[src/rtl/spi_mem_master_pkg.sv]
// Shared constants, FSM state type and frame builder for the SPI memory initiator.
package spi_mem_master_pkg;

    localparam int unsigned ADDR_W     = 7;
    localparam int unsigned DATA_W     = 8;
    localparam int unsigned FRAME_BITS = 16;
    localparam int unsigned ADDR_BITS  = 8;   // address + rw byte

    localparam logic RW_READ  = 1'b1;
    localparam logic RW_WRITE = 1'b0;

    typedef enum logic [2:0] {StIdle, StSetup, StShift, StHold, StGap} state_e;

    // Byte 0 = {addr, rw}; byte 1 = write data, forced to zero on reads so mosi idles low.
    function automatic logic [FRAME_BITS-1:0] build_frame(input logic              rw,
                                                          input logic [ADDR_W-1:0] addr,
                                                          input logic [DATA_W-1:0] wdata);
        logic [DATA_W-1:0] data;
        data = (rw == RW_WRITE) ? wdata : '0;
        return {addr, rw, data};
    endfunction

endpackage

[src/rtl/spi_mem_master_if.sv]
// Host request/response handshake plus SPI pins for the SPI memory initiator.
interface spi_mem_master_if;
    import spi_mem_master_pkg::*;

    logic              req_valid;
    logic              req_ready;
    logic              req_rw;
    logic [ADDR_W-1:0] req_addr;
    logic [DATA_W-1:0] req_wdata;
    logic              rsp_valid;
    logic [DATA_W-1:0] rsp_rdata;
    logic              busy;
    logic              sck;
    logic              cs;
    logic              mosi;
    logic              miso;

    // Host and memory-pin side.
    modport master (
        output req_valid, req_rw, req_addr, req_wdata, miso,
        input  req_ready, rsp_valid, rsp_rdata, busy, sck, cs, mosi
    );

    // Initiator block side.
    modport slave (
        input  req_valid, req_rw, req_addr, req_wdata, miso,
        output req_ready, rsp_valid, rsp_rdata, busy, sck, cs, mosi
    );

endinterface

[src/rtl/spi_mem_master_clkgen.sv]
// Half-period divider: tick pulses every CLK_DIV clocks while enabled, counter held at 0 otherwise.
module spi_mem_master_clkgen #(
    parameter int unsigned CLK_DIV = 8
) (
    input  logic clk,
    input  logic rst_n,
    input  logic en_i,
    output logic tick_o
);

    localparam int unsigned    CntW    = $clog2(CLK_DIV);
    localparam logic [CntW-1:0] CntLast = CntW'(CLK_DIV - 1);

    logic [CntW-1:0] div_cnt_q, div_cnt_d;

    assign tick_o = en_i && (div_cnt_q == CntLast);

    always_comb begin
        div_cnt_d = div_cnt_q + CntW'(1);
        if (!en_i || tick_o) begin
            div_cnt_d = '0;
        end
    end

    always_ff @(posedge clk or negedge rst_n) begin
        if (!rst_n) begin
            div_cnt_q <= '0;
        end else begin
            div_cnt_q <= div_cnt_d;
        end
    end

endmodule

[src/rtl/spi_mem_master.sv]
// SPI mode-0 initiator: one 16-bit {addr,rw,data} frame per accepted request, one in flight.
module spi_mem_master
    import spi_mem_master_pkg::*;
#(
    parameter int unsigned CLK_DIV = 8
) (
    input  logic           clk,
    input  logic           rst_n,
    spi_mem_master_if.slave bus_io
);

    localparam logic [3:0] BitLast = 4'(FRAME_BITS - 1);
    localparam logic [3:0] BitData = 4'(ADDR_BITS);

    state_e                state_q;
    logic                  tick;
    logic                  accept;
    logic [FRAME_BITS-1:0] req_frame, tx_shift_q, tx_next;
    logic [DATA_W-1:0]     rx_shift_q, rsp_rdata_q;
    logic [3:0]            bit_cnt_q;
    logic                  rw_q, sck_q, cs_q, mosi_q;
    logic                  req_ready_q, rsp_valid_q, busy_q;
    logic                  miso_meta_q, miso_sync_q;

    spi_mem_master_clkgen #(
        .CLK_DIV(CLK_DIV)
    ) u_clkgen (
        .clk   (clk),
        .rst_n (rst_n),
        .en_i  (state_q != StIdle),
        .tick_o(tick)
    );

    assign accept    = bus_io.req_valid && req_ready_q && (state_q == StIdle);
    assign req_frame = build_frame(bus_io.req_rw, bus_io.req_addr, bus_io.req_wdata);
    assign tx_next   = tx_shift_q << 1;

    always_ff @(posedge clk or negedge rst_n) begin
        if (!rst_n) begin
            miso_meta_q <= 1'b0;
            miso_sync_q <= 1'b0;
        end else begin
            miso_meta_q <= bus_io.miso;
            miso_sync_q <= miso_meta_q;
        end
    end

    always_ff @(posedge clk or negedge rst_n) begin
        if (!rst_n) begin
            state_q     <= StIdle;
            tx_shift_q  <= '0;
            rx_shift_q  <= '0;
            rsp_rdata_q <= '0;
            bit_cnt_q   <= '0;
            rw_q        <= RW_WRITE;
            sck_q       <= 1'b0;
            cs_q        <= 1'b1;
            mosi_q      <= 1'b0;
            req_ready_q <= 1'b0;
            rsp_valid_q <= 1'b0;
            busy_q      <= 1'b0;
        end else begin
            rsp_valid_q <= 1'b0;
            unique case (state_q)
                StIdle: begin
                    req_ready_q <= 1'b1;
                    if (accept) begin
                        state_q     <= StSetup;
                        req_ready_q <= 1'b0;
                        busy_q      <= 1'b1;
                        cs_q        <= 1'b0;
                        tx_shift_q  <= req_frame;
                        mosi_q      <= req_frame[FRAME_BITS-1];
                        rw_q        <= bus_io.req_rw;
                        rx_shift_q  <= '0;
                        bit_cnt_q   <= '0;
                    end
                end
                StSetup: begin
                    if (tick) state_q <= StShift;
                end
                StShift: begin
                    if (tick && !sck_q) begin
                        sck_q <= 1'b1;
                    end else if (tick) begin
                        sck_q <= 1'b0;
                        // Last clk of the high phase: synchronised miso is settled here.
                        if (rw_q == RW_READ && bit_cnt_q >= BitData) begin
                            rx_shift_q <= {rx_shift_q[DATA_W-2:0], miso_sync_q};
                        end
                        if (bit_cnt_q == BitLast) begin
                            state_q <= StHold;
                            mosi_q  <= 1'b0;
                        end else begin
                            bit_cnt_q  <= bit_cnt_q + 4'd1;
                            tx_shift_q <= tx_next;
                            mosi_q     <= tx_next[FRAME_BITS-1];
                        end
                    end
                end
                StHold: begin
                    if (tick) begin
                        state_q     <= StGap;
                        cs_q        <= 1'b1;
                        rsp_valid_q <= 1'b1;
                        rsp_rdata_q <= (rw_q == RW_READ) ? rx_shift_q : '0;
                        bit_cnt_q   <= '0;
                    end
                end
                StGap: begin
                    // Two half-periods with cs high so the memory's FSM returns to idle.
                    if (tick && bit_cnt_q[0]) begin
                        state_q     <= StIdle;
                        busy_q      <= 1'b0;
                        req_ready_q <= 1'b1;
                    end else if (tick) begin
                        bit_cnt_q <= 4'd1;
                    end
                end
                default: state_q <= StIdle;
            endcase
        end
    end

    assign bus_io.req_ready = req_ready_q;
    assign bus_io.rsp_valid = rsp_valid_q;
    assign bus_io.rsp_rdata = rsp_rdata_q;
    assign bus_io.busy      = busy_q;
    assign bus_io.sck       = sck_q;
    assign bus_io.cs        = cs_q;
    assign bus_io.mosi      = mosi_q;

endmodule

[src/flat_wrapper.sv]
// flat-port wrapper written by rule: the top's interface ports become plain ports
module spi_mem_master_flat import spi_mem_master_pkg::*;
#(
    parameter int unsigned CLK_DIV = 8
)
  (clk, rst_n, bus_io_req_valid, bus_io_req_rw, bus_io_req_addr, bus_io_req_wdata, bus_io_miso, bus_io_req_ready, bus_io_rsp_valid, bus_io_rsp_rdata, bus_io_busy, bus_io_sck, bus_io_cs, bus_io_mosi);
  spi_mem_master_if bus_io_i ();
  input  logic clk;
  input  logic rst_n;
  input wire logic [$bits(bus_io_i.req_valid)-1:0] bus_io_req_valid;
  input wire logic [$bits(bus_io_i.req_rw)-1:0] bus_io_req_rw;
  input wire logic [$bits(bus_io_i.req_addr)-1:0] bus_io_req_addr;
  input wire logic [$bits(bus_io_i.req_wdata)-1:0] bus_io_req_wdata;
  input wire logic [$bits(bus_io_i.miso)-1:0] bus_io_miso;
  output wire logic [$bits(bus_io_i.req_ready)-1:0] bus_io_req_ready;
  output wire logic [$bits(bus_io_i.rsp_valid)-1:0] bus_io_rsp_valid;
  output wire logic [$bits(bus_io_i.rsp_rdata)-1:0] bus_io_rsp_rdata;
  output wire logic [$bits(bus_io_i.busy)-1:0] bus_io_busy;
  output wire logic [$bits(bus_io_i.sck)-1:0] bus_io_sck;
  output wire logic [$bits(bus_io_i.cs)-1:0] bus_io_cs;
  output wire logic [$bits(bus_io_i.mosi)-1:0] bus_io_mosi;
  assign bus_io_i.req_valid = bus_io_req_valid;
  assign bus_io_i.req_rw = bus_io_req_rw;
  assign bus_io_i.req_addr = bus_io_req_addr;
  assign bus_io_i.req_wdata = bus_io_req_wdata;
  assign bus_io_i.miso = bus_io_miso;
  assign bus_io_req_ready = bus_io_i.req_ready;
  assign bus_io_rsp_valid = bus_io_i.rsp_valid;
  assign bus_io_rsp_rdata = bus_io_i.rsp_rdata;
  assign bus_io_busy = bus_io_i.busy;
  assign bus_io_sck = bus_io_i.sck;
  assign bus_io_cs = bus_io_i.cs;
  assign bus_io_mosi = bus_io_i.mosi;
  spi_mem_master #(.CLK_DIV(CLK_DIV)) u_core (.clk(clk), .rst_n(rst_n), .bus_io(bus_io_i));
endmodule
[config.mk]
export PLATFORM = asap7
export DESIGN_NAME = spi_mem_master_flat
export DESIGN_NICKNAME = d
export VERILOG_FILES = /design/src/rtl/spi_mem_master_pkg.sv /design/src/rtl/spi_mem_master_if.sv /design/src/rtl/spi_mem_master_clkgen.sv /design/src/rtl/spi_mem_master.sv /design/src/flat_wrapper.sv
export SDC_FILE = /design/constraint.sdc
export NUM_CORES = 1
export LEC_CHECK = 0
export ABC_AREA = 1
export BUFFER_PORTS_ARGS = -buffer_cell BUFx4_ASAP7_75t_R
export CAP_MARGIN = 20
export CORE_ASPECT_RATIO = 1.5
export CORE_MARGIN = 0.75
export CORE_UTILIZATION = 35
export CORNER = BC
export DETAILED_ROUTE_END_ITERATION = 7
export SYNTH_ARGS = -nofsm -noshare
export SYNTH_HDL_FRONTEND = slang
export SYNTH_SLANG_ARGS = --single-unit
export TNS_END_PERCENT = 10
[constraint.sdc]
# times in ps, capacitances in fF
create_clock -name clk -period 245 [get_ports clk]
set_input_delay 49 -clock clk [delete_from_list [all_inputs] [get_ports clk]]
set_output_delay 49 -clock clk [all_outputs]
set_load 3 [all_outputs]
==> summary.md, run 1 <==
| Metric | Value |
|---|---|
| GP Congestion | `0.556` |
| Placed cell count | `473` |
| Crit path time final | `224 ps` |
| Clock Latency Late Sink | `45 ps` |
| Critical Path RT | `285 ps` |
| Finished Layout Cells | `481` |
| # port buffers | `33` |
| Simple-Gate Fraction of Synth Area | `29.5%` |
| Hold Buf Count CTS | `0` |
| Iteration-0 DRC Markers | `44` |
| # Max-Cap Violations | `0` |
| Commonest non-fill, non-tap cell in the layout | `NAND2x1` |
| CP arrival | `264 ps` |
| DR WL/cell | `1.41 µm` |
| Adder-Cell Fraction of Synth Area | `0%` |
| Final ANT Viol Nets | `0` |
| Nets | `404` |
| Via density | `5.35` |
| DRT M2 WL | `258 µm` |
| 1st-pass router iterations | `3` |
| Largest net degree at the start of global routing | `51` |
| Cells after Synth | `300` |
| Synthesized area per cell | `0.137 µm²` |
| Die Ht | `14.8 µm` |
| Max transition margin | `70.1%` |
| Residual DRC | `0` |
| Cell Area, Synth | `41.2 µm²` |
| Tightest Pin Transition | `95.5 ps` |
| Hold crit path type | `primary input to flip-flop` |
| Fillers | `635` |
| Max Root-Sink Buffers | `2` |
| Cell Area, Placed | `49.0 µm²` |
| Die W | `10.4 µm` |
| Clk sinks | `50` |
| Share of layout cells above drive strength 1 | `16.6%` |
| Pwr dens | `23800 mW/mm²` |
| Post-synthesis xor/xnor area fraction | `0.389%` |
| First-pass GRT wire length | `1150 µm` |
| Number of global-route vias before repair | `2592` |
| Status | `finished clean` |
| Starting density of the core | `36.1%` |
| CTS Buf Count | `5` |
| Final Slew Violations | `0` |
| Synth cell types | `22` |
| Area grow syn2layout | `20.8%` |
| H-tree depth | `2` |
| Via count | `2575` |
| Final clock skew | `3.17 ps` |
| Post_cts resized | `0` |
| Worst-path clk slew | `22 ps` |
| Crit path max fanout | `23` |
| HPWL after DPL | `511 µm` |
| Final number of setup-violating endpoints | `0` |
| Final Hold Fails | `0` |
| Root Buffer | `BUFx4` |
| M3 Routed Length | `368 µm` |
| Sequential share of the synthesized area | `46.0%` |
| GRT Overall Usage | `5.90%` |
| Maximum clock rate | `4470 MHz` |
| WL final | `677 µm` |
| Design area | `49.8 µm²` |
| VDD IR max | `5080 µV` |
| TritonCTS clock tree | `built` |
| Postcts setup bufs | `0` |
| Synth warnings | `1` |
| Compound-Gate Fraction of Synth Area | `15.9%` |
| Congestion Overflow GR | `0` |
| Row Count | `48` |
| Largest family of logic cells by synthesized area | `simple AND/OR/NAND/NOR gates` |
| LEAKAGE | `22.8 nW` |
| Crit path capture type | `flip-flop` |
| M4 wire length | `27 µm` |
| Top Ports | `34` |
| # diodes | `0` |
| Post-route setup TNS | `0 ps` |
| Die area | `153 µm²` |
| Worst Path Class, Setup | `flip-flop to flip-flop` |
| Commonest cells after routing, fill and taps aside | `NAND2x1, DFFASRHQNx1, TIEHIx1, INVx1, BUFx4` |
| Fin crit share | `91.3%` |
| Core Box Area | `114 µm²` |
| RSZ-0062 raised after global routing | `false` |
| Synthesized flop and latch total | `50` |
| Crit start category | `flip-flop` |
-- routing by layer --
metal | vias up | GRT usage (%) | share of wire, %
M1 | 1045 | - | -
M2 | 1438 | 11.4 | 38
M3 | 69 | 13.4 | 54
M4 | 23 | 1.49 | 4.0
M5 | 0 | 2.23 | 3.2
M6 | 0 | 0 | 0
M7 | - | 0 | 0
-- through the flow --
stage / power (mW) / setup WS (ps) / utilization [%] / hold slack, ps
after global routing: 1.24 / 15.2 / 43.6 / 2.38
after global placement: 1.02 / 33.8 / 42.9 / 31.2
after CTS: 1.20 / 23.9 / 43.6 / 4.51
after floorplan: 0.950 / 36.7 / - / 23.2
after detailed placement: 1.03 / 29.1 / 42.9 / 31.4
final: 1.18 / 21.3 / 43.6 / 5.89
-- synth_stat cells (all sizes together) --
cell type	instances	area share, %
NAND2	67	15
INV	53	5.8
DFFASRHQN	50	46
NOR2	29	6.3
OAI21	26	7.4
AO21	18	3.8
AND3	13	2.8
BUF	9	2.3
NAND3	9	3.5
AO22	7	2.2
AND2	6	1.4
AOI21	6	1.7
OA21	3	0.74
NOR3	2	0.78
TIEHI	1	0.11
XOR2	1	0.39
-- worst paths after layout --
check                              startpoint                    end  slack, ps  cells after the start
min in group asynchronous               rst_n     u_core.miso_meta_q         17                      1
max reg2reg                 u_core.state_q[0]  u_core.tx_shift_q[13]         21                      9
min reg2reg                u_core.miso_meta_q     u_core.miso_sync_q         31                      1
min                               bus_io_miso     u_core.miso_meta_q          6                      1
max in group asynchronous               rst_n       u_core.bus_io.cs        183                      1
max                         u_core.state_q[0]  u_core.tx_shift_q[13]         21                      9
-- final cells by class --
type,instances,area (µm²),area share (%)
sequential,50,19.0,38.1
tie,50,2.19,4.39
tap,96,2.80,5.63
clock buffer,5,0.510,1.03
multi-input combinational,187,18.9,37.9
clock inverter,3,0.277,0.557
timing repair buffer,37,3.78,7.59
inverter,53,2.39,4.81
-- kinds of logic (layout without fill, tap and decap cells) --
group	Yosys count	in the layout
other	1	50
and+or+nand+nor	126	126
AOI/OAI and AO/OA	60	60
DFF	50	50
xor gates and xnor gates	1	1
buffers and inverters	62	98
-- critical path: stages, from the launching register on --
cell         delay [ps]
DFFASRHQNx1          67
NAND2x2              18
NOR2x1               15
INVx2                12
NOR2x1               17
INVx3                15
AOI21x1              15
BUFx6f               24
NAND2x1              16
OAI21x1               9
-- registers in the layout, indices dropped and copies added, names as in the netlist --
signal                     count
u_core.bus_io.rsp_valid        1
u_core.bus_io.mosi             1
u_core.bit_cnt_q               4
u_core.bus_io.req_ready        1
u_core.bus_io.rsp_rdata        8
u_core.bus_io.busy             1
u_core.bus_io.sck              1
u_core.miso_sync_q             1
u_core.tx_shift_q             15
u_core.state_q                 3
u_core.u_clkgen.div_cnt_q      3
u_core.rx_shift_q              8
u_core.rw_q                    1
u_core.miso_meta_q             1
u_core.bus_io.cs               1
-- report_power, final --
group          internal, mW  leakage (nW)  switching, mW
clock network        0.0587         0.593          0.112
logic                 0.212          16.9          0.389
registers             0.342          5.33         0.0710
No activity file was read; power rests on OpenSTA's default activity.
==> run 2: changes to the inputs <==
- PLACE_DENSITY_LB_ADDON: unset -> 0.12
- SYNTH_HIERARCHICAL: unset -> 1
- SYNTH_MINIMUM_KEEP_SIZE: unset -> 0
==> run 2 against run 1 <==
Effect of this change:
- sequential power down 54%
- non-clock buffer count up 9
- register-to-register slack worse by 8 ps
- clock power up 13%
- final cell count up 9.8%
- sequential share of layout area down 4.2 points
- synthesized cell count up 12%
- area after synthesis up 14%
- worst setup slack worse by 8.1 ps
- largest cell class is now multi-input combinational cells
- largest power group is now the clock network
==> summary.md, run 2 <==
| Metric | Value |
|---|---|
| Reg2reg end | `u_core/tx_shift_q[13]` |
| Synthesized area per cell | `0.139 µm²` |
| Crit path time final | `232 ps` |
| Final ANT Viol Nets | `0` |
| Row Count | `52` |
| Synth cell types | `25` |
| Status | `finished clean` |
| Overall power | `0.413 mW` |
| GP Congestion | `0.544` |
| Most frequent CP cell | `NAND2x1` |
| Commonest cells in the netlist | `NAND2x1, DFFASRHQNx1, INVx1` |
| Via count | `2871` |
| Max incr delay on CP | `61 ps` |
| # diodes | `0` |
| Critical-path top delay cell | `DFFASRHQNx1` |
| CP arrival | `264 ps` |
| Maximum clock rate | `4310 MHz` |
| Max FFs per register | `15` |
| M2 Resource Use GR | `12.2%` |
| Main synth FF type | `DFFASRHQNx1` |
| Worst Path Class, Setup | `flip-flop to flip-flop` |
| GRT Overall Usage | `5.92%` |
| Die W | `10.9 µm` |
| Max Root-Sink Buffers | `2` |
| Post-route setup TNS | `0 ps` |
| Switch Pwr | `0.128 mW` |
| R2R Setup Slk | `13 ps` |
| Die area | `171 µm²` |
| Max transition margin | `65.8%` |
| Crit start category | `flip-flop` |
| Sequential share of the synthesized area | `40.5%` |
| Hold Buf Count CTS | `0` |
| Top Ports | `34` |
| Postcts setup bufs | `0` |
| Hold crit path type | `primary input to flip-flop` |
| Hold path depth | `1` |
| DR WL/cell | `1.47 µm` |
| Crit path capture | `u_core/tx_shift_q[13]` |
| Fillers | `719` |
| Clk sinks | `50` |
| LEAKAGE | `31.2 nW` |
| Grt peak-use layer | `M3` |
| Cells after Synth | `337` |
| Starting density of the core | `35.5%` |
| VDD IR max | `2890 µV` |
| Asr flop ratio synth | `100%` |
| RSZ-0062 raised after global routing | `false` |
| # port buffers | `33` |
| Die Ht | `15.7 µm` |
| Synthesized flop and latch total | `50` |
| # Max-Cap Violations | `0` |
| Via density | `5.44` |
| Net Sw Frac | `31.0%` |
| Worst-path clk slew | `22 ps` |
| Crit path capture type | `flip-flop` |
| Core Box Area | `132 µm²` |
| Critical path cell sequence | `NAND3x2, AND2x4, NAND2x1, NOR3x1, NOR2x2, BUFx6f, AO21x1, NAND2x1` |
| WL final | `774 µm` |
| Final Hold Fails | `0` |
| Residual DRC | `0` |
| Congestion Overflow GR | `0` |
| Crit path max fanout | `23` |
| Final Slew Violations | `0` |
| CP delay by family, top | `simple AND/OR/NAND/NOR gates` |
| Cell Area, Synth | `46.8 µm²` |
| Clock Latency Late Sink | `45 ps` |
| Root Buffer | `BUFx4` |
| Commonest cells after routing, fill and taps aside | `NAND2x1, DFFASRHQNx1, TIEHIx1, INVx1, BUFx4` |
| Routing usage on M3 | `13.1%` |
| Area grow syn2layout | `19.6%` |
| Register-to-Register Path Depth | `8` |
| M4 Use GR | `1.51%` |
| Comb power frac | `6.9%` |
| Share of layout cells above drive strength 1 | `19.8%` |
| Biggest register | `u_core/tx_shift_q` |
| Proportion of netlist area held by the largest area contributor | `40.5%` |
| Top post-synthesis cells by area | `DFFASRHQNx1, NAND2x1, NAND3x1` |
| Worst path depth | `8` |
| CP startpoint | `u_core/state_q[2]` |
| Synth warnings | `34` |
| Area leader, netlist | `DFFASRHQNx1` |
| Count leader, synth | `NAND2x1` |
| Internal power | `0.285 mW` |
| Launch point of the worst reg-to-reg path | `u_core/state_q[2]` |
| Hold Slack | `6.14 ps` |
| First-pass GRT wire length | `1320 µm` |
| Number of global-route vias before repair | `2827` |
| Fin crit share | `94.6%` |
| CTS Buf Count | `5` |
| Post_cts resized | `0` |
| Final number of setup-violating endpoints | `0` |
| Final clock skew | `2.93 ps` |
| Clock share of power | `46.6%` |
| HPWL after DPL | `576 µm` |
| Largest net degree at the start of global routing | `51` |
| Critical Path RT | `277 ps` |
| Tightest Pin Transition | `110 ps` |
| Iteration-0 DRC Markers | `19` |
| Worst Path Buf+Inv | `1` |
| Nets | `443` |
| H-tree depth | `2` |
| Pwr dens | `7380 mW/mm²` |
| Reg power frac | `46.4%` |
| TritonCTS clock tree | `built` |
| Commonest non-fill, non-tap cell in the layout | `NAND2x1` |
| 1st-pass router iterations | `2` |
-- run 2: cell count changes after synthesis, moves of 6 or more --
cell	delta
OR3x1	+8
AO22x1	-7
AND3x1	-9
NAND3x1	+22
NOR2x1	-10
NAND2x1	+8
AO21x1	-6
OAI21x1	+7
AND2x2	+6
-- run 2: worst min-delay path by stage --
| stage | start | endpoint | slack (ps) |
|---|---|---|---|
| after floorplan | rst_n | u_core/bus_io.cs | 23 |
| after global placement | u_core/miso_meta_q | u_core/miso_sync_q | 32 |
| after detailed placement | u_core/miso_meta_q | u_core/miso_sync_q | 32 |
| after CTS | bus_io_miso | u_core/miso_meta_q | 4 |
| after global routing | bus_io_miso | u_core/miso_meta_q | 3 |
| final | bus_io_miso | u_core/miso_meta_q | 6 |
-- run 2: metrics by stage --
stage               cell area, µm²  util [%]  cells  worst slack (ps)
global placement              55.0      41.7    520              21.4
global route                  55.9      42.4    528              5.77
detailed placement            55.0      41.7    520              19.2
CTS                           55.9      42.4    528              15.6
finish                        55.9      42.4    528              13.2
floorplan                     48.9         -    385              4.10
-- run 2: layout make-up --
class / count / area [µm²] / share of cell area [%]
Clock buffer: 6 / 0.744 / 1.33
Sequential cell: 50 / 19.0 / 33.9
Tie cell: 50 / 2.19 / 3.91
Clock inverter: 2 / 0.190 / 0.339
Timing Repair Buffer: 46 / 4.68 / 8.37
Inverter: 51 / 2.30 / 4.12
Tap cell: 104 / 3.03 / 5.42
Multi-Input combinational cell: 219 / 23.9 / 42.6
-- run 2: per-layer routing --
metal | part of all wire [%] | wire length (µm) | vias to the layer above
M7 | 0 | 0 | -
M6 | 0 | 0 | 0
M5 | 2.1 | 16 | 0
M4 | 3.6 | 28 | 18
M3 | 55 | 422 | 66
M2 | 40 | 306 | 1613
M1 | - | - | 1174
-- run 2: logic make-up after synthesis --
group	after synthesis	synth area share, %
AO/OA/AOI/OAI	62	14.6
buffers and inverters	66	8.29
flip-flops	50	40.5
other	2	0.187
AND/OR/NAND/NOR	157	36.4
-- run 2: power groups by stage --
stage	Sequential [mW]	Clock (mW)	Combinational, mW
after floorplan	0.198	0	0.0103
after global placement	0.198	0	0.0288
after detailed placement	0.198	0	0.0288
after CTS	0.192	0.198	0.0288
after global routing	0.192	0.206	0.0309
final	0.192	0.193	0.0287
==> run 3: changes to the inputs <==
- GPL_TIMING_DRIVEN: unset -> 0
==> run 3 against run 2 <==
Effect of this change:
- worst hold slack worse by 0.83 ps
- non-clock buffer count is 19 higher
- final cell count grew 3.6%
- clock power barely moved
- critical path type unchanged
- power shrank 0.28%
- worst setup slack got worse by 6.7 ps
- highest routed layer unchanged
- combinational power about the same
- wire length increased by 5.9%
- clock skew grew 0.26 ps
- first-iteration DRC count up 53%
- design area is 3.2% higher
- clock-buffer cell count is the same
==> summary.md, run 3 (synthesis gave the netlist of run 2 again) <==
| Metric | Value |
|---|---|
| Row Count | `52` |
| Fin crit share | `97.3%` |
| # diodes | `0` |
| Status | `finished clean` |
| Crit path max fanout | `10` |
| Iteration-0 DRC Markers | `29` |
| Biggest register | `u_core/tx_shift_q` |
| Top Ports | `34` |
| DR WL/cell | `1.50 µm` |
| Residual DRC | `0` |
| H-tree depth | `2` |
| Max Root-Sink Buffers | `2` |
| Fillers | `747` |
| Register area | `19.0 µm²` |
| Maximum clock rate | `4190 MHz` |
| Pwr dens | `7130 mW/mm²` |
| Final ANT Viol Nets | `0` |
| Design area | `57.8 µm²` |
| Final Hold Fails | `0` |
| Starting density of the core | `35.5%` |
| Tightest Pin Transition | `107 ps` |
| Critical path cell sequence | `BUFx6f, NAND3x2, AND2x4, BUFx3, NAND2x1, NOR3x1, NOR2x2, BUFx6f, NAND2x2, BUFx3, OAI21x1, NAND2x1` |
| Critical Path RT | `276 ps` |
| First-pass GRT wire length | `1390 µm` |
| Commonest non-fill, non-tap cell in the layout | `NAND2x1` |
| LEAKAGE | `34.0 nW` |
| CP arrival | `269 ps` |
| # Max-Cap Violations | `0` |
| Via density | `5.36` |
| Via count | `2934` |
| CTS Buf Count | `5` |
| Crit path capture type | `flip-flop` |
| Max FFs per register | `15` |
| Root Buffer | `BUFx4` |
| Worst-path clk slew | `23 ps` |
| Pre-CTS setup slack | `-15.6 ps` |
| VDD IR max | `3050 µV` |
| Core Box Area | `132 µm²` |
| TritonCTS clock tree | `built` |
| Clk sinks | `50` |
| Die area | `171 µm²` |
| Worst Path Class, Setup | `flip-flop to flip-flop` |
| Critical-path top delay cell | `DFFASRHQNx1` |
| Final clock skew | `3.20 ps` |
| Final number of setup-violating endpoints | `0` |
| Footprint of the multi-input gates | `23.9 µm²` |
| Die Ht | `15.7 µm` |
| Die W | `10.9 µm` |
| Max transition margin | `66.6%` |
| Clock Latency Late Sink | `44 ps` |
| HPWL after DPL | `601 µm` |
| RSZ-0062 raised after global routing | `false` |
| Max incr delay on CP | `45 ps` |
| Share of layout cells above drive strength 1 | `23.3%` |
| Overall power | `0.412 mW` |
| Largest net degree at the start of global routing | `51` |
| Area grow syn2layout | `23.5%` |
| GP Congestion | `0.541` |
| Final WS setup | `6.50 ps` |
| 1st-pass router iterations | `4` |
| Final Slew Violations | `0` |
| WL final | `820 µm` |
| Nets | `462` |
| Number of global-route vias before repair | `2999` |
| # port buffers | `33` |
| Crit start category | `flip-flop` |
| CP delay by family, top | `simple AND/OR/NAND/NOR gates` |
| Crit path time final | `239 ps` |
| GRT Overall Usage | `6.27%` |
| Congestion Overflow GR | `0` |
| Hold crit path type | `primary input to flip-flop` |
| Worst Path Buf+Inv | `4` |
| Commonest cells after routing, fill and taps aside | `NAND2x1, DFFASRHQNx1, TIEHIx1, INVx1, BUFx4` |
| Cell Area, Placed | `55.3 µm²` |
run 3: cell types whose count changed in the layout (fill, tap and decap cells not counted), sizes merged:
cell and change:
BUF +19
run 3: path summary, 6_finish.rpt:
path,cells after the start,slack [ps],to,from
min in group asynchronous,1,15,u_core/u_clkgen/div_cnt_q[0],rst_n
max in group asynchronous,1,180,u_core/bus_io.cs,rst_n
setup reg to reg,12,6,u_core/rx_shift_q[3],u_core/state_q[0]
hold / removal,1,5,u_core/miso_meta_q,bus_io_miso
setup / recovery,12,6,u_core/rx_shift_q[3],u_core/state_q[0]
hold reg to reg,1,33,u_core/miso_sync_q,u_core/miso_meta_q
run 3: power by group:
group | switching, mW | internal [mW] | total [mW]
clock | 0.109 | 0.0830 | 0.192
sequential | 0.000240 | 0.192 | 0.192
combinational | 0.0182 | 0.0104 | 0.0287
total | 0.127 | 0.285 | 0.412
run 3: layout make-up:
class | count | area share (%)
multi-input combinational | 219 | 41.3
sequential | 50 | 32.8
timing repair buffer | 50 | 8.41
tap | 104 | 5.25
inverter | 51 | 3.99
tie | 50 | 3.79
buffer | 15 | 2.83
clock buffer | 6 | 1.29
clock inverter | 2 | 0.328
run 3: per-layer routing:
| metal | wire [µm] | GRT usage [%] | vias up | part of all wire, % |
|---|---|---|---|---|
| M7 | 0 | 0 | - | 0 |
| M6 | 0 | 0 | 0 | 0 |
| M5 | 18 | 1.77 | 0 | 2.2 |
| M4 | 30 | 1.30 | 16 | 3.7 |
| M3 | 461 | 14.6 | 74 | 56 |
| M2 | 309 | 12.5 | 1632 | 38 |
| M1 | - | - | 1212 | - |
run 3: through the flow:
step	hold WS (ps)	TNS [ps]	utilization, %	std cells
2_1_floorplan	23.2	0	-	385
3_3_place_gp	31.9	-171	41.9	522
3_5_place_dp	32.0	-172	41.9	522
4_1_cts	4.54	0	43.1	537
5_1_grt	3.58	0	43.8	547
6_report	5.31	0	43.8	547
run 3: what timing repair did:
item                                    4_1_cts  5_1_grt
resized for setup                             2        0
setup buffers                                 7       10
cloned                                        0        0
pin swaps                                     3        1
endpoints found under the hold margin         0        0
hold buffers                                  0        0
endpoints found under the setup margin       29        9
